<file path="src/rtl/wisard_arb_pkg.sv">
// Shared types and width helpers for the wisard frame arbiter.
package wisard_arb_pkg;

    typedef enum logic [0:0] {
        ST_IDLE   = 1'b0,
        ST_STREAM = 1'b1
    } arb_state_e;

    function automatic int unsigned clog2(input int unsigned n);
        int unsigned r;
        r = 0;
        for (int unsigned i = 0; i < 32; i++) begin
            if ((64'd1 << i) < 64'(n)) r = i + 1;
        end
        return r;
    endfunction

    // Requester id width; a single requester still needs one bit.
    function automatic int unsigned req_width(input int unsigned n_req);
        return (clog2(n_req) > 0) ? clog2(n_req) : 1;
    endfunction

    function automatic int unsigned tag_aw(input int unsigned depth);
        return clog2(depth);
    endfunction

endpackage

</file>
<file path="src/rtl/wisard_tag_fifo.sv">
// Owner-tag FIFO: records which requester owns each frame inside the core.
module wisard_tag_fifo
    import wisard_arb_pkg::*;
#(
    parameter int unsigned WIDTH = 1,
    parameter int unsigned DEPTH = 4,
    localparam int unsigned AW   = tag_aw(DEPTH)
) (
    input  logic             clk,
    input  logic             rst_n,
    input  logic             push,
    input  logic             pop,
    input  logic [WIDTH-1:0] din,
    output logic [WIDTH-1:0] dout,
    output logic             full,
    output logic             empty,
    output logic [AW:0]      count
);

    logic [WIDTH-1:0] mem_q [DEPTH];
    logic [AW-1:0]    wr_ptr_q;
    logic [AW-1:0]    rd_ptr_q;
    logic [AW:0]      count_q;
    logic             do_push;
    logic             do_pop;

    assign full    = (count_q == (AW+1)'(DEPTH));
    assign empty   = (count_q == '0);
    assign do_pop  = pop & ~empty;
    assign do_push = push & (~full | do_pop);
    assign dout    = mem_q[rd_ptr_q];
    assign count   = count_q;

    always_ff @(posedge clk) begin
        if (!rst_n) begin
            wr_ptr_q <= '0;
            rd_ptr_q <= '0;
            count_q  <= '0;
        end else begin
            if (do_push) wr_ptr_q <= wr_ptr_q + AW'(1);
            if (do_pop)  rd_ptr_q <= rd_ptr_q + AW'(1);
            case ({do_push, do_pop})
                2'b10:   count_q <= count_q + (AW+1)'(1);
                2'b01:   count_q <= count_q - (AW+1)'(1);
                default: count_q <= count_q;
            endcase
        end
    end

    // Storage needs no reset: reads are qualified by the occupancy count.
    always_ff @(posedge clk) begin
        if (do_push) mem_q[wr_ptr_q] <= din;
    end

endmodule

</file>
<file path="src/rtl/wisard_arbiter.sv">
// Frame-level round-robin arbiter sharing one wisard core among N_REQ
// address streams, with in-order routing of class results to the frame owner.
module wisard_arbiter
    import wisard_arb_pkg::*;
#(
    parameter int unsigned N_REQ         = 2,
    parameter int unsigned N_RAMS        = 64,
    parameter int unsigned ADDRESS_WIDTH = 16,
    parameter int unsigned INDEX_WIDTH   = 8,
    parameter int unsigned CLASS_WIDTH   = 4,
    parameter int unsigned TAG_DEPTH     = 4
) (
    input  logic                             clk,
    input  logic                             rst_n,
    input  logic [N_REQ-1:0]                 s_valid,
    output logic [N_REQ-1:0]                 s_ready,
    input  logic [N_REQ*ADDRESS_WIDTH-1:0]   s_addr,
    output logic                             core_sop,
    output logic                             core_valid,
    output logic                             core_eop,
    output logic [ADDRESS_WIDTH-1:0]         core_addr,
    output logic [INDEX_WIDTH-1:0]           core_index,
    input  logic                             core_source_valid,
    input  logic [CLASS_WIDTH-1:0]           core_class_result,
    output logic [N_REQ-1:0]                 r_valid,
    output logic [CLASS_WIDTH-1:0]           r_class,
    output logic                             busy,
    output logic                             err
);

    localparam int unsigned REQ_W  = req_width(N_REQ);
    localparam int unsigned TAG_AW = tag_aw(TAG_DEPTH);
    localparam int unsigned CNT_W  = (N_RAMS > 1) ? clog2(N_RAMS) : 1;
    localparam logic [CNT_W-1:0] LAST_BEAT = CNT_W'(N_RAMS - 1);

    arb_state_e               state_q, state_d;
    logic [REQ_W-1:0]         g_q, g_d;
    logic [REQ_W-1:0]         rr_q, rr_d;
    logic [CNT_W-1:0]         cnt_q, cnt_d;

    logic                     core_sop_q, core_sop_d;
    logic                     core_valid_q, core_valid_d;
    logic                     core_eop_q, core_eop_d;
    logic [ADDRESS_WIDTH-1:0] core_addr_q, core_addr_d;
    logic [INDEX_WIDTH-1:0]   core_index_q, core_index_d;
    logic [N_REQ-1:0]         r_valid_q, r_valid_d;
    logic [CLASS_WIDTH-1:0]   r_class_q, r_class_d;
    logic                     busy_q, busy_d;
    logic                     err_q, err_d;

    logic                     tag_push;
    logic                     tag_pop;
    logic [REQ_W-1:0]         tag_head;
    logic                     tag_full;
    logic                     tag_empty;
    logic [TAG_AW:0]          tag_count;
    logic [TAG_AW:0]          occ_d;

    logic                     win_found;
    logic [REQ_W-1:0]         win_idx;
    logic [REQ_W:0]           cand_sum;
    logic [ADDRESS_WIDTH-1:0] addr_arr [N_REQ];

    for (genvar k = 0; k < N_REQ; k++) begin : g_addr
        assign addr_arr[k] = s_addr[k*ADDRESS_WIDTH +: ADDRESS_WIDTH];
    end

    wisard_tag_fifo #(
        .WIDTH (REQ_W),
        .DEPTH (TAG_DEPTH)
    ) u_tag_fifo (
        .clk   (clk),
        .rst_n (rst_n),
        .push  (tag_push),
        .pop   (tag_pop),
        .din   (g_q),
        .dout  (tag_head),
        .full  (tag_full),
        .empty (tag_empty),
        .count (tag_count)
    );

    // Round-robin search starting at rr_q, wrapping modulo N_REQ.
    always_comb begin
        win_found = 1'b0;
        win_idx   = '0;
        cand_sum  = '0;
        for (int unsigned i = 0; i < N_REQ; i++) begin
            cand_sum = {1'b0, rr_q} + (REQ_W+1)'(i);
            if (cand_sum >= (REQ_W+1)'(N_REQ)) cand_sum = cand_sum - (REQ_W+1)'(N_REQ);
            if (!win_found && s_valid[cand_sum[REQ_W-1:0]]) begin
                win_found = 1'b1;
                win_idx   = cand_sum[REQ_W-1:0];
            end
        end
    end

    assign s_ready = (state_q == ST_STREAM) ? (N_REQ'(1) << g_q) : '0;

    always_comb begin
        state_d      = state_q;
        g_d          = g_q;
        rr_d         = rr_q;
        cnt_d        = cnt_q;
        core_sop_d   = 1'b0;
        core_valid_d = 1'b0;
        core_eop_d   = 1'b0;
        core_addr_d  = '0;
        core_index_d = '0;
        tag_push     = 1'b0;

        case (state_q)
            ST_IDLE: begin
                if (win_found && !tag_full) begin
                    state_d = ST_STREAM;
                    g_d     = win_idx;
                    cnt_d   = '0;
                end
            end
            ST_STREAM: begin
                if (s_valid[g_q]) begin
                    core_valid_d = 1'b1;
                    core_addr_d  = addr_arr[g_q];
                    core_index_d = INDEX_WIDTH'(cnt_q);
                    core_sop_d   = (cnt_q == '0);
                    core_eop_d   = (cnt_q == LAST_BEAT);
                    if (cnt_q == LAST_BEAT) begin
                        tag_push = 1'b1;
                        rr_d     = (g_q == REQ_W'(N_REQ - 1)) ? '0 : g_q + REQ_W'(1);
                        cnt_d    = '0;
                        state_d  = ST_IDLE;
                    end else begin
                        cnt_d = cnt_q + CNT_W'(1);
                    end
                end
            end
            default: state_d = ST_IDLE;
        endcase
    end

    // A result with no outstanding tag is dropped and flagged.
    always_comb begin
        tag_pop   = core_source_valid & ~tag_empty;
        r_valid_d = tag_pop ? (N_REQ'(1) << tag_head) : '0;
        r_class_d = tag_pop ? core_class_result : '0;
        err_d     = err_q | (core_source_valid & tag_empty);
        occ_d     = tag_count + (TAG_AW+1)'(tag_push) - (TAG_AW+1)'(tag_pop);
        busy_d    = (state_d == ST_STREAM) || (occ_d != '0);
    end

    always_ff @(posedge clk) begin
        if (!rst_n) begin
            state_q      <= ST_IDLE;
            g_q          <= '0;
            rr_q         <= '0;
            cnt_q        <= '0;
            core_sop_q   <= 1'b0;
            core_valid_q <= 1'b0;
            core_eop_q   <= 1'b0;
            core_addr_q  <= '0;
            core_index_q <= '0;
            r_valid_q    <= '0;
            r_class_q    <= '0;
            busy_q       <= 1'b0;
            err_q        <= 1'b0;
        end else begin
            state_q      <= state_d;
            g_q          <= g_d;
            rr_q         <= rr_d;
            cnt_q        <= cnt_d;
            core_sop_q   <= core_sop_d;
            core_valid_q <= core_valid_d;
            core_eop_q   <= core_eop_d;
            core_addr_q  <= core_addr_d;
            core_index_q <= core_index_d;
            r_valid_q    <= r_valid_d;
            r_class_q    <= r_class_d;
            busy_q       <= busy_d;
            err_q        <= err_d;
        end
    end

    assign core_sop   = core_sop_q;
    assign core_valid = core_valid_q;
    assign core_eop   = core_eop_q;
    assign core_addr  = core_addr_q;
    assign core_index = core_index_q;
    assign r_valid    = r_valid_q;
    assign r_class    = r_class_q;
    assign busy       = busy_q;
    assign err        = err_q;

endmodule

</file>
<file path="config.mk">
export PLATFORM = asap7
export DESIGN_NAME = wisard_arbiter
export DESIGN_NICKNAME = d
export VERILOG_FILES = /design/src/rtl/wisard_arb_pkg.sv /design/src/rtl/wisard_tag_fifo.sv /design/src/rtl/wisard_arbiter.sv
export SDC_FILE = /design/constraint.sdc
export NUM_CORES = 1
export LEC_CHECK = 0
export BUFFER_PORTS_ARGS = -buffer_cell BUFx2_ASAP7_75t_R
export CORE_MARGIN = 1.5
export CORE_UTILIZATION = 49
export CORNER = BC
export CTS_BUF_LIST = BUFx8_ASAP7_75t_R
export CTS_CLUSTER_DIAMETER = 5
export CTS_CLUSTER_SIZE = 14
export DETAILED_ROUTE_END_ITERATION = 10
export PLACE_DENSITY = 0.73
export SLEW_MARGIN = 0
export SYNTH_ARGS = -nofsm -noshare
export SYNTH_HDL_FRONTEND = slang
export SYNTH_SLANG_ARGS = --single-unit
export TNS_END_PERCENT = 20
</file>
<file path="constraint.sdc">
# times in ps, capacitances in fF
create_clock -name clk -period 556 [get_ports clk]
set_input_delay 111.2 -clock clk [delete_from_list [all_inputs] [get_ports clk]]
set_output_delay 111.2 -clock clk [all_outputs]
set_load 2 [all_outputs]
</file>
==> results.txt, run 1 <==
- The number of global-route vias before repair came to 2359.
- The core region is 72.3 sq um.
- Cell internal pwr: 0.233 mW
- Worst-Margin Slew: 131 ps
- The first global-routing pass estimated 1160 um of wire.
- The clock arrives with 2.52 ps of skew.
- Maximum fanout along the worst path: 25
- Switching power: 0.0779 mW
* Worst path arrival time: 350 ps
- For this configuration, the core starts out at a cell density of 0.511.
* Fin nets: 404
* Die area: 136 sq um
- For this run, the register share of the synthesized area comes to 0.434.
* Startpoint of the most critical register-to-register path: g_q$_SDFFE_PN0P_
- In the layout the commonest cells are BUFx2, DFFHQNx1, INVx1.
- Once detailed placement completed, the half-perimeter wirelength came to 552 um.
- Mean Syn Cell Area: 0.123 sq um
* Leakage component of the power: 27.3 nW
* CTS Root Cell: BUFx8
* Power density of the placed cells: 7080 nW/um^2
* Final count of negative-setup-slack endpoints: 0
- In the synthesized netlist the dominant register cell turns out to be DFFHQNx1.
- Clock network power share: 0.320
- Final critical delay including setup and external delays: 320 ps
* Ratio of cells with drive above 1 in the final layout: 0.409
- Total wire length: 718 um
- Setup repair after global routing left no endpoint under its margin.
- Vias per cell: 6.08
* Crit share post-route: 0.576
- Wire length on M4: 80 um
- Hold bufs inserted after CTS: 0
* Quantity of gates resized following cts: 0
- Inserted Clock Buffers: 5
- After synthesis, the netlist uses 32 different library cells.
- Most common library cell in the layout ignoring fill and taps: BUFx2
- Entering global routing, the biggest net connects 26 pins.
* Wire length on M3: 289 um
- WL/cell: 1.69 um
- Number of I/O pins: 78
- The die is 11.7 um wide.
* Vias: 2589
- On the worst path, the slowest cell contributes a delay of 86 ps.
- First-pass DRT Iterations: 3
* # fillers: 392
- The worst-case IR drop observed on VDD is 2.53 mV.
- Reg2Reg Depth: 5
- Number of buffer cells added on primary ports: 75
* Slowest library cell on the worst path: DFFHQNx1
- Of the total power, combinational logic draws 0.157.
- Worst min path class: register to register
- Clock edge transition at the registers on the reported setup and hold paths: 15 ps
* Netlist Area Pre-Place: 36.9 sq um
* Headroom to the max-slew limit: 0.592
- # Post-CTS Setup Buffers: 0
- The critical path goes through INVx2 -> AOI21x1 -> OR3x1 -> INVx1 -> AND4x1.
- Final setup TNS: 0 ps
- Starting DRT DRC Count: 117
* Final estimated routing congestion in global placement: 0.519
- The final hold violation count came to 0.
- Outcome: finished, final reports clean
- 0 antenna diodes ended up in the layout.
- Pins Over Slew Limit: 0
- Global routing finished with a remaining overflow of 0.
* Worst Setup Slack, final: 236 ps
* Sequential power share: 0.522
* Worst setup path category: register to register
* Data required time of the critical path: 585 ps
- Worst-case hold path end point: u_tag_fifo.mem_q[0]$_DFFE_PP_
* Crit end category: register
- TritonCTS built the clock tree.
- For this run, the total global-route usage over all layers was measured as 0.0648.
- Sw Share: 0.251
- Along the worst hold path, the cell count comes to 1.
- For this run, the number of Yosys warnings is 1.
- Compared with the post-synthesis result, the final layout area differs by 18.8%.
- Post-synth ARST share: 0
- At the later pin of the worst-skew pair, clock insertion delay measures 38 ps.
* Launching element type of the critical path: register
* Max-capacitance violation count: 0
- Flops & latches, synth: 55
* Hold_sp: u_tag_fifo.mem_q[0]$_DFFE_PP_
- Achievable frequency: 3120 MHz
* Pre-CTS setup slack: 235 ps
- Row generation in the floorplan step produced 31 rows.
- Capture instance of the worst register-to-register path: core_sop$_SDFF_PN0_
- Post-route antenna net violation count: 0
- Number of levels in the clock H-tree: 2
- Synthesized instance count: 300
- Clk sinks: 55
* Worst reg-to-reg setup slack: 236 ps
- Total routed wire length on the M2 layer: 317 um
- Buffers from clock root to sink, at most: 2
- The die is 11.7 um tall.
* Drt drc: 0
[power groups by stage]
| stage | clock (mW) | sequential [mW] | combinational, mW |
|---|---|---|---|
| 6_report | 0.0995 | 0.162 | 0.0489 |
| 5_1_grt | 0.105 | 0.163 | 0.0515 |
| 4_1_cts | 0.101 | 0.162 | 0.0493 |
| 3_5_place_dp | 0 | 0.167 | 0.0490 |
| 3_3_place_gp | 0 | 0.167 | 0.0488 |
| 2_1_floorplan | 0 | 0.163 | 0.0423 |
[per-stage QoR]
| step | util | total power, mW | area (sq um) | cells | hold WS, ps |
|---|---|---|---|---|---|
| finish | 0.607 | 0.311 | 43.9 | 426 | 37.3 |
| global route | 0.607 | 0.319 | 43.9 | 426 | 39.1 |
| CTS | 0.607 | 0.312 | 43.9 | 426 | 37.2 |
| detailed placement | 0.590 | 0.216 | 42.7 | 418 | 36.9 |
| global placement | 0.590 | 0.216 | 42.7 | 418 | 36.6 |
| floorplan | - | 0.205 | 37.0 | 301 | 35.2 |
[routing by layer]
| layer | track usage | vias to the layer above | share of wire |
|---|---|---|---|
| M7 | 0 | - | 0 |
| M6 | 0 | 0 | 0 |
| M5 | 0.0176 | 0 | 0.042 |
| M4 | 0.0273 | 31 | 0.11 |
| M3 | 0.109 | 157 | 0.40 |
| M2 | 0.164 | 1316 | 0.44 |
| M1 | - | 1085 | - |
[cell usage after synthesis (2+ instances only)]
cell type | count | area share
NAND2x1 | 13 | 0.031
BUFx2 | 16 | 0.032
OA21x2 | 7 | 0.019
DFFHQNx1 | 55 | 0.43
NOR2x1 | 14 | 0.033
AOI21x1 | 8 | 0.025
BUFx3 | 3 | 0.0071
OR4x2 | 2 | 0.0063
AND2x2 | 43 | 0.10
OAI21x1 | 3 | 0.0095
OR5x1 | 2 | 0.0063
OR2x2 | 2 | 0.0047
OR3x1 | 11 | 0.026
OR4x1 | 4 | 0.011
OA211x2 | 6 | 0.019
AND4x1 | 8 | 0.022
AND3x1 | 16 | 0.038
INVx1 | 48 | 0.057
NAND3x1 | 2 | 0.0087
AO21x1 | 24 | 0.057
XOR2x2 | 2 | 0.0087
[sequential cells by signal (all words and copies together), names as in the netlist, 2 cells and up, named ones only]
name,flops
u_tag_fifo.rd_ptr_q,2
r_valid,2
u_tag_fifo.wr_ptr_q,2
u_tag_fifo.mem_q,4
core_index,6
r_class,4
cnt_q,6
u_tag_fifo.count,3
core_addr,16
[critical path, delay by kind of cell, from the launching register on]
kind | cells | cell delay (ps)
AOI/OAI and AO/OA | 1 | 46
and+or+nand+nor | 2 | 71
DFF | 1 | 86
buffers and inverters | 2 | 99
[cell type report]
class,count,area [sq um],area share
Clock buffer,6,1.05,0.0239
Sequential cell,55,16.0,0.366
Multi-Input combinational cell,175,17.1,0.390
Inverter,49,2.16,0.0492
Tie cell,2,0.0875,0.00199
Timing Repair Buffer,75,5.47,0.125
Tap cell,62,1.81,0.0412
Clock inverter,2,0.146,0.00332
[logic make-up after synthesis]
family                    share of synthesized area
AOI/OAI and AO/OA                             0.155
xor gates and xnor gates                    0.00869
buffers and inverters                         0.101
DFF                                           0.434
other                                       0.00118
and+or+nand+nor                               0.300
[how the worst max path moves through the flow]
stage	depth (start not counted)	slack, ps	startpoint	to
after global placement	5	240	g_q$_SDFFE_PN0P_	core_sop$_SDFF_PN0_
after detailed placement	5	235	g_q$_SDFFE_PN0P_	core_sop$_SDFF_PN0_
final	5	236	g_q$_SDFFE_PN0P_	core_sop$_SDFF_PN0_
after floorplan	6	309	core_source_valid	u_tag_fifo.mem_q[0]$_DFFE_PP_
after global routing	5	220	g_q$_SDFFE_PN0P_	core_sop$_SDFF_PN0_
after CTS	5	237	g_q$_SDFFE_PN0P_	core_sop$_SDFF_PN0_
Power figures use the tool's default switching activity.
==> run 2: changes to the inputs <==
- PLACE_DENSITY: 0.73 -> 0.76
- clock period: 556 -> 270 ps (I/O delays scaled with it)
==> results.txt, run 2 (synthesis gave the netlist of run 1 again) <==
* Outcome: finished, final reports clean
- Data required time of the critical path: 216 ps
- Overall power consumption after layout is estimated at 0.633 mW.
- The repair_antennas step left the layout with diodes totalling 0.
- The register with the most flip-flops in the layout has 16 of them.
* Final setup TNS: 0 ps
* RSZ-0062 raised after global routing: false
* Headroom to the max-slew limit: 0.724
- GR Layer Usage M2: 0.150
- HPWL Detailed: 562 um
- Inserted Clock Buffers: 5
- Largest net degree at the start of global routing: 23
- The final hold violation count was 0.
* Worst skew pair latency: 38 ps
* GR Layer Usage M3: 0.119
- Initial Utilization: 0.511
- Using the TritonRoute via totals, the vias-per-cell ratio works out to 6.11.
- Most common library cell in the layout ignoring fill and taps: BUFx2
- TritonCTS built the clock tree.
- STA classifies the critical path endpoint as a primary output.
* WL/cell: 1.64 um
- The detail route stage leaves a number of antenna-violating nets equal to 0.
- Final critical delay including setup and external delays: 229 ps
- Routability-driven placement finished with a final weighted congestion of 0.507.
* Quantity of gates resized following cts: 0
* Max-capacitance violation count: 0
- The H-tree was split into 2 levels.
- Across the VDD grid, the largest voltage drop is 4.91 mV.
* Maximum fanout along the worst path: 11
- CTS Root Cell: BUFx8
* Vias: 2641
- The longest clock path from root to sink contains 2 buffers.
- M4 GRT Util: 0.0203
* Clock edge transition at the registers on the reported setup and hold paths: 15 ps
- Y dimension of the die: 11.7 um
- Worst-case clock skew: 2.25 ps
- For this run the aggregate overflow at the end of global routing stands at 0.
* Fin nets: 410
* Worst min path class: input port to register
- In the routed design, unresolved DRC markers number 0.
* Total routing usage reported by global routing: 0.0633
- Global-route layer with the greatest usage: M2
- Compared with the post-synthesis result, the final layout area differs by 20.0%.
- For this block, the routed nets add up to 710 um of wire.
- Launching element type of the critical path: register
- The floorplan step defined a die boundary enclosing 136 sq um.
* Fin cells: 432
* Layout Cell Area excl Fill: 44.3 sq um
* Horizontal die dimension: 11.7 um
- Power spread over the standard cell area amounts to 14300 nW/um^2.
* Number of I/O pins: 78
* Worst-Margin Slew: 88.3 ps
- First-pass GRT wire length: 1130 um
* Total core area: 72.3 sq um
- Summing all placed instances gives a cell area of 43.2 sq um.
- Via count of the first global-routing pass: 2409
- In the final layout, the share of cells above drive strength 1 is 0.422.
- The number of pins exceeding their max-slew limit in the final report is 0.
- Placement Rows: 31
- The clock net in this run drives a total of 55 sinks.
- In the finished design, the share of the clock period the worst path needs comes to 0.848.
- Before antenna repair, the detailed router went through 2 iterations.
- Buffers placed on the I/O ports in this run total 75.
- Final count of negative-setup-slack endpoints: 0
* Achievable frequency: 4370 MHz
- The critical path in this run is classified as register to primary output.
- DP Cell Count: 424
- Final standard cell utilization of the core: 0.613
- The detailed router finished its first iteration with 58 violations.
- Worst path arrival time: 175 ps
- Leakage component of the power: 27.7 nW
- Once the clock tree was built, the setup fixing pass inserted 0 buffers.
- In this run, post-CTS hold repair placed 0 buffers.
* Commonest cells after routing, fill and taps aside: BUFx2, DFFHQNx1, INVx1
-- run 2: changes by cell type in the layout (fill, tap and decap cells not counted) --
cell,change
INVx1,-1
BUFx3,+6
BUFx8,-1
INVx3,+2
INVx4,+1
INVx5,-1
-- run 2: worst paths after layout --
check / slack (ps) / startpoint / cells past startpoint / to
hold / removal: 26 / core_class_result[0] / 2 / r_class[0]$_SDFF_PN0_
hold reg to reg: 37 / u_tag_fifo.mem_q[0]$_DFFE_PP_ / 1 / u_tag_fifo.mem_q[0]$_DFFE_PP_
setup / recovery: 41 / state_q$_SDFF_PN0_ / 3 / s_ready[0]
setup reg to reg: 62 / cnt_q[3]$_SDFFE_PN0P_ / 5 / u_tag_fifo.mem_q[3]$_DFFE_PP_
-- run 2: layout make-up --
class | count | area [sq um]
flip-flops and latches | 55 | 16.0
clock buffers | 5 | 0.875
inverters | 49 | 2.16
clock inverters | 3 | 0.233
tie cells | 2 | 0.0875
multi-input cells | 175 | 17.1
repair buffers | 81 | 5.99
fillers | 406 | 28.0
well taps | 62 | 1.81
-- run 2: layer usage --
metal	part of all wire	routed length [um]	vias to the layer above
M5	0.039	28	0
M3	0.44	311	149
M6	0	0	0
M4	0.087	62	32
M1	-	-	1097
M2	0.43	307	1363
M7	0	0	-
-- run 2: critical path: stages, from the launching register on --
cell,delay [ps]
DFFHQNx1,63
INVx1,34
AND2x2,23
BUFx2,15
-- run 2: metrics by stage --
| stage | setup slack [ps] | hold slack, ps |
|---|---|---|
| finish | 41.0 | 26.0 |
| global route | 35.6 | 25.2 |
| CTS | 40.7 | 24.9 |
| detailed placement | 42.9 | 37.1 |
| global placement | 43.6 | 36.8 |
| floorplan | 70.5 | 35.2 |
-- run 2: power breakdown --
group          switching, mW  internal (mW)
Sequential           0.00806          0.321
Clock                  0.104         0.0906
Combinational         0.0530         0.0556
Total                  0.165          0.467
==> run 3: changes to the inputs <==
- clock period: 270 -> 200 ps (I/O delays scaled with it)
==> results.txt, run 3 (synthesis gave the netlist of run 1 again) <==
- The run finished with clean final reports.
- HPWL Detailed: 593 um
- The number of hold buffers added after CTS was 0.
- Fin nets: 426
- After detailed routing, the number of remaining DRC violations is 0.
- Critical Path, Cell by Cell: INVx1 -> BUFx3 -> AND2x2 -> BUFx2
- For this configuration, the core starts out at a cell density of 0.511.
* Crit share post-route: 0.977
- Final count of negative-setup-slack endpoints: 0
* Starting DRT DRC Count: 46
- Worst path arrival time: 155 ps
- Power density of the placed cells: 18600 nW/um^2
- The largest single stage delay on the critical path is 54 ps.
- Largest net degree at the start of global routing: 23
- Setup repair after global routing left no endpoint under its margin.
- Clk sinks: 55
- VDD IR-drop max: 5.12 mV
- WL/cell: 1.63 um
* DP Cell Count: 440
- Ratio of cells with drive above 1 in the final layout: 0.447
* Achievable frequency: 5120 MHz
* Crit end category: primary output
- The core region is 72.3 sq um.
- Y dimension of the die: 11.7 um
- After clock tree synthesis, the clock-pin slew on the worst setup and hold paths is 15 ps.
- Final critical delay including setup and external delays: 195 ps
- Number of diodes added for antenna fixing: 0
* Pins Over Slew Limit: 0
- Relative to the synthesized area, the layout overhead comes to 23.8%.
* Total routing usage reported by global routing: 0.0645
* Leakage component of the power: 29.6 nW
- The floorplan step defined a die boundary enclosing 136 sq um.
- The register with the most flip-flops in the layout has 16 of them.
* Area of the multi-input gates: 17.1 sq um
* Placement Rows: 31
- Max-capacitance violation count: 0
* Number of hold violations in the final report: 0
* Slowest library cell on the worst path: DFFHQNx2
* # Post-CTS Setup Buffers: 0
* Bufs and invs on worst path: 3
- After detailed routing, the total wire length is 729 um.
- Maximum fanout along the worst path: 8
- Headroom to the max-slew limit: 0.861
- The worst setup path is of the register to primary output kind.
- Between clock sinks in the finished design, the worst skew comes to 3.21 ps.
- Grt total ovfl: 0
* Post-route antenna net violation count: 0
* Launching element type of the critical path: register
- Final setup TNS: 0 ps
- Data required time of the critical path: 160 ps
- The longest clock path from root to sink contains 2 buffers.
* Most common library cell in the layout ignoring fill and taps: BUFx2
- The number of global-route vias before repair came to 2464.
- CTS Root Cell: BUFx8
- First-pass DRT Iterations: 2
- Number of buffer cells added on primary ports: 75
- Worst skew pair latency: 38 ps
- After the flow finishes, the layout carries non-filler instances totaling 447.
- First-pass GRT wire length: 1160 um
* Number of I/O pins: 78
- The kind of cell with the highest combined delay along the critical path is flip-flops.
- Commonest cells after routing, fill and taps aside: BUFx2, DFFHQNx1, INVx1
- Horizontal die dimension: 11.7 um
- Routability-driven placement finished with a final weighted congestion of 0.517.
* Hold Slack: 11.4 ps
- Vias per cell: 5.95
* Clock tree from TritonCTS: done
* Seq. cell area: 16.1 sq um
* Worst-Margin Slew: 44.5 ps
- Quantity of gates resized following cts: 0
- The detailed router placed 2658 vias in this run.
* # fillers: 392
* Number of levels in the clock H-tree: 2
- Inserted Clock Buffers: 5
* Worst min path class: input port to register
## run 3: power breakdown
group          switching (mW)  internal, mW
sequential            0.00892         0.434
combinational          0.0755        0.0809
clock                   0.132         0.120
## run 3: final timing paths
check,start,end,slack [ps],depth (start not counted)
worst min register to register,u_tag_fifo.mem_q[0]$_DFFE_PP_,u_tag_fifo.mem_q[0]$_DFFE_PP_,37,1
worst max-delay path,state_q$_SDFF_PN0_,s_ready[0],5,4
worst max register to register,cnt_q[2]$_SDFFE_PN0P_,u_tag_fifo.count[2]$_SDFFE_PN0P_,12,5
worst min-delay path,core_class_result[0],r_class[0]$_SDFF_PN0_,11,2
## run 3: layout make-up
type | instances | share of cell area
Tie cell | 2 | 0.00191
Sequential cell | 55 | 0.351
Clock inverter | 2 | 0.00351
Inverter | 49 | 0.0472
Tap cell | 62 | 0.0396
Clock buffer | 5 | 0.0191
Multi-Input combinational cell | 175 | 0.374
Timing Repair Buffer | 97 | 0.163
## run 3: layer usage
metal,global-route usage,wire (um),up-vias,share of wire
M1,-,-,1128,-
M2,0.155,309,1358,0.42
M3,0.120,318,140,0.44
M4,0.0212,68,32,0.093
M5,0.0194,31,0,0.043
M6,0,0,0,0
M7,0,0,-,0
## run 3: metrics by stage
step	power [mW]	setup slack, ps	area [sq um]	utilization
after floorplan	0.570	0.492	37.0	-
after global placement	0.612	11.7	44.7	0.618
after detailed placement	0.613	10.7	44.7	0.618
after CTS	0.856	2.86	45.7	0.632
after global routing	0.873	1.14	45.7	0.632
final	0.851	4.62	45.7	0.632
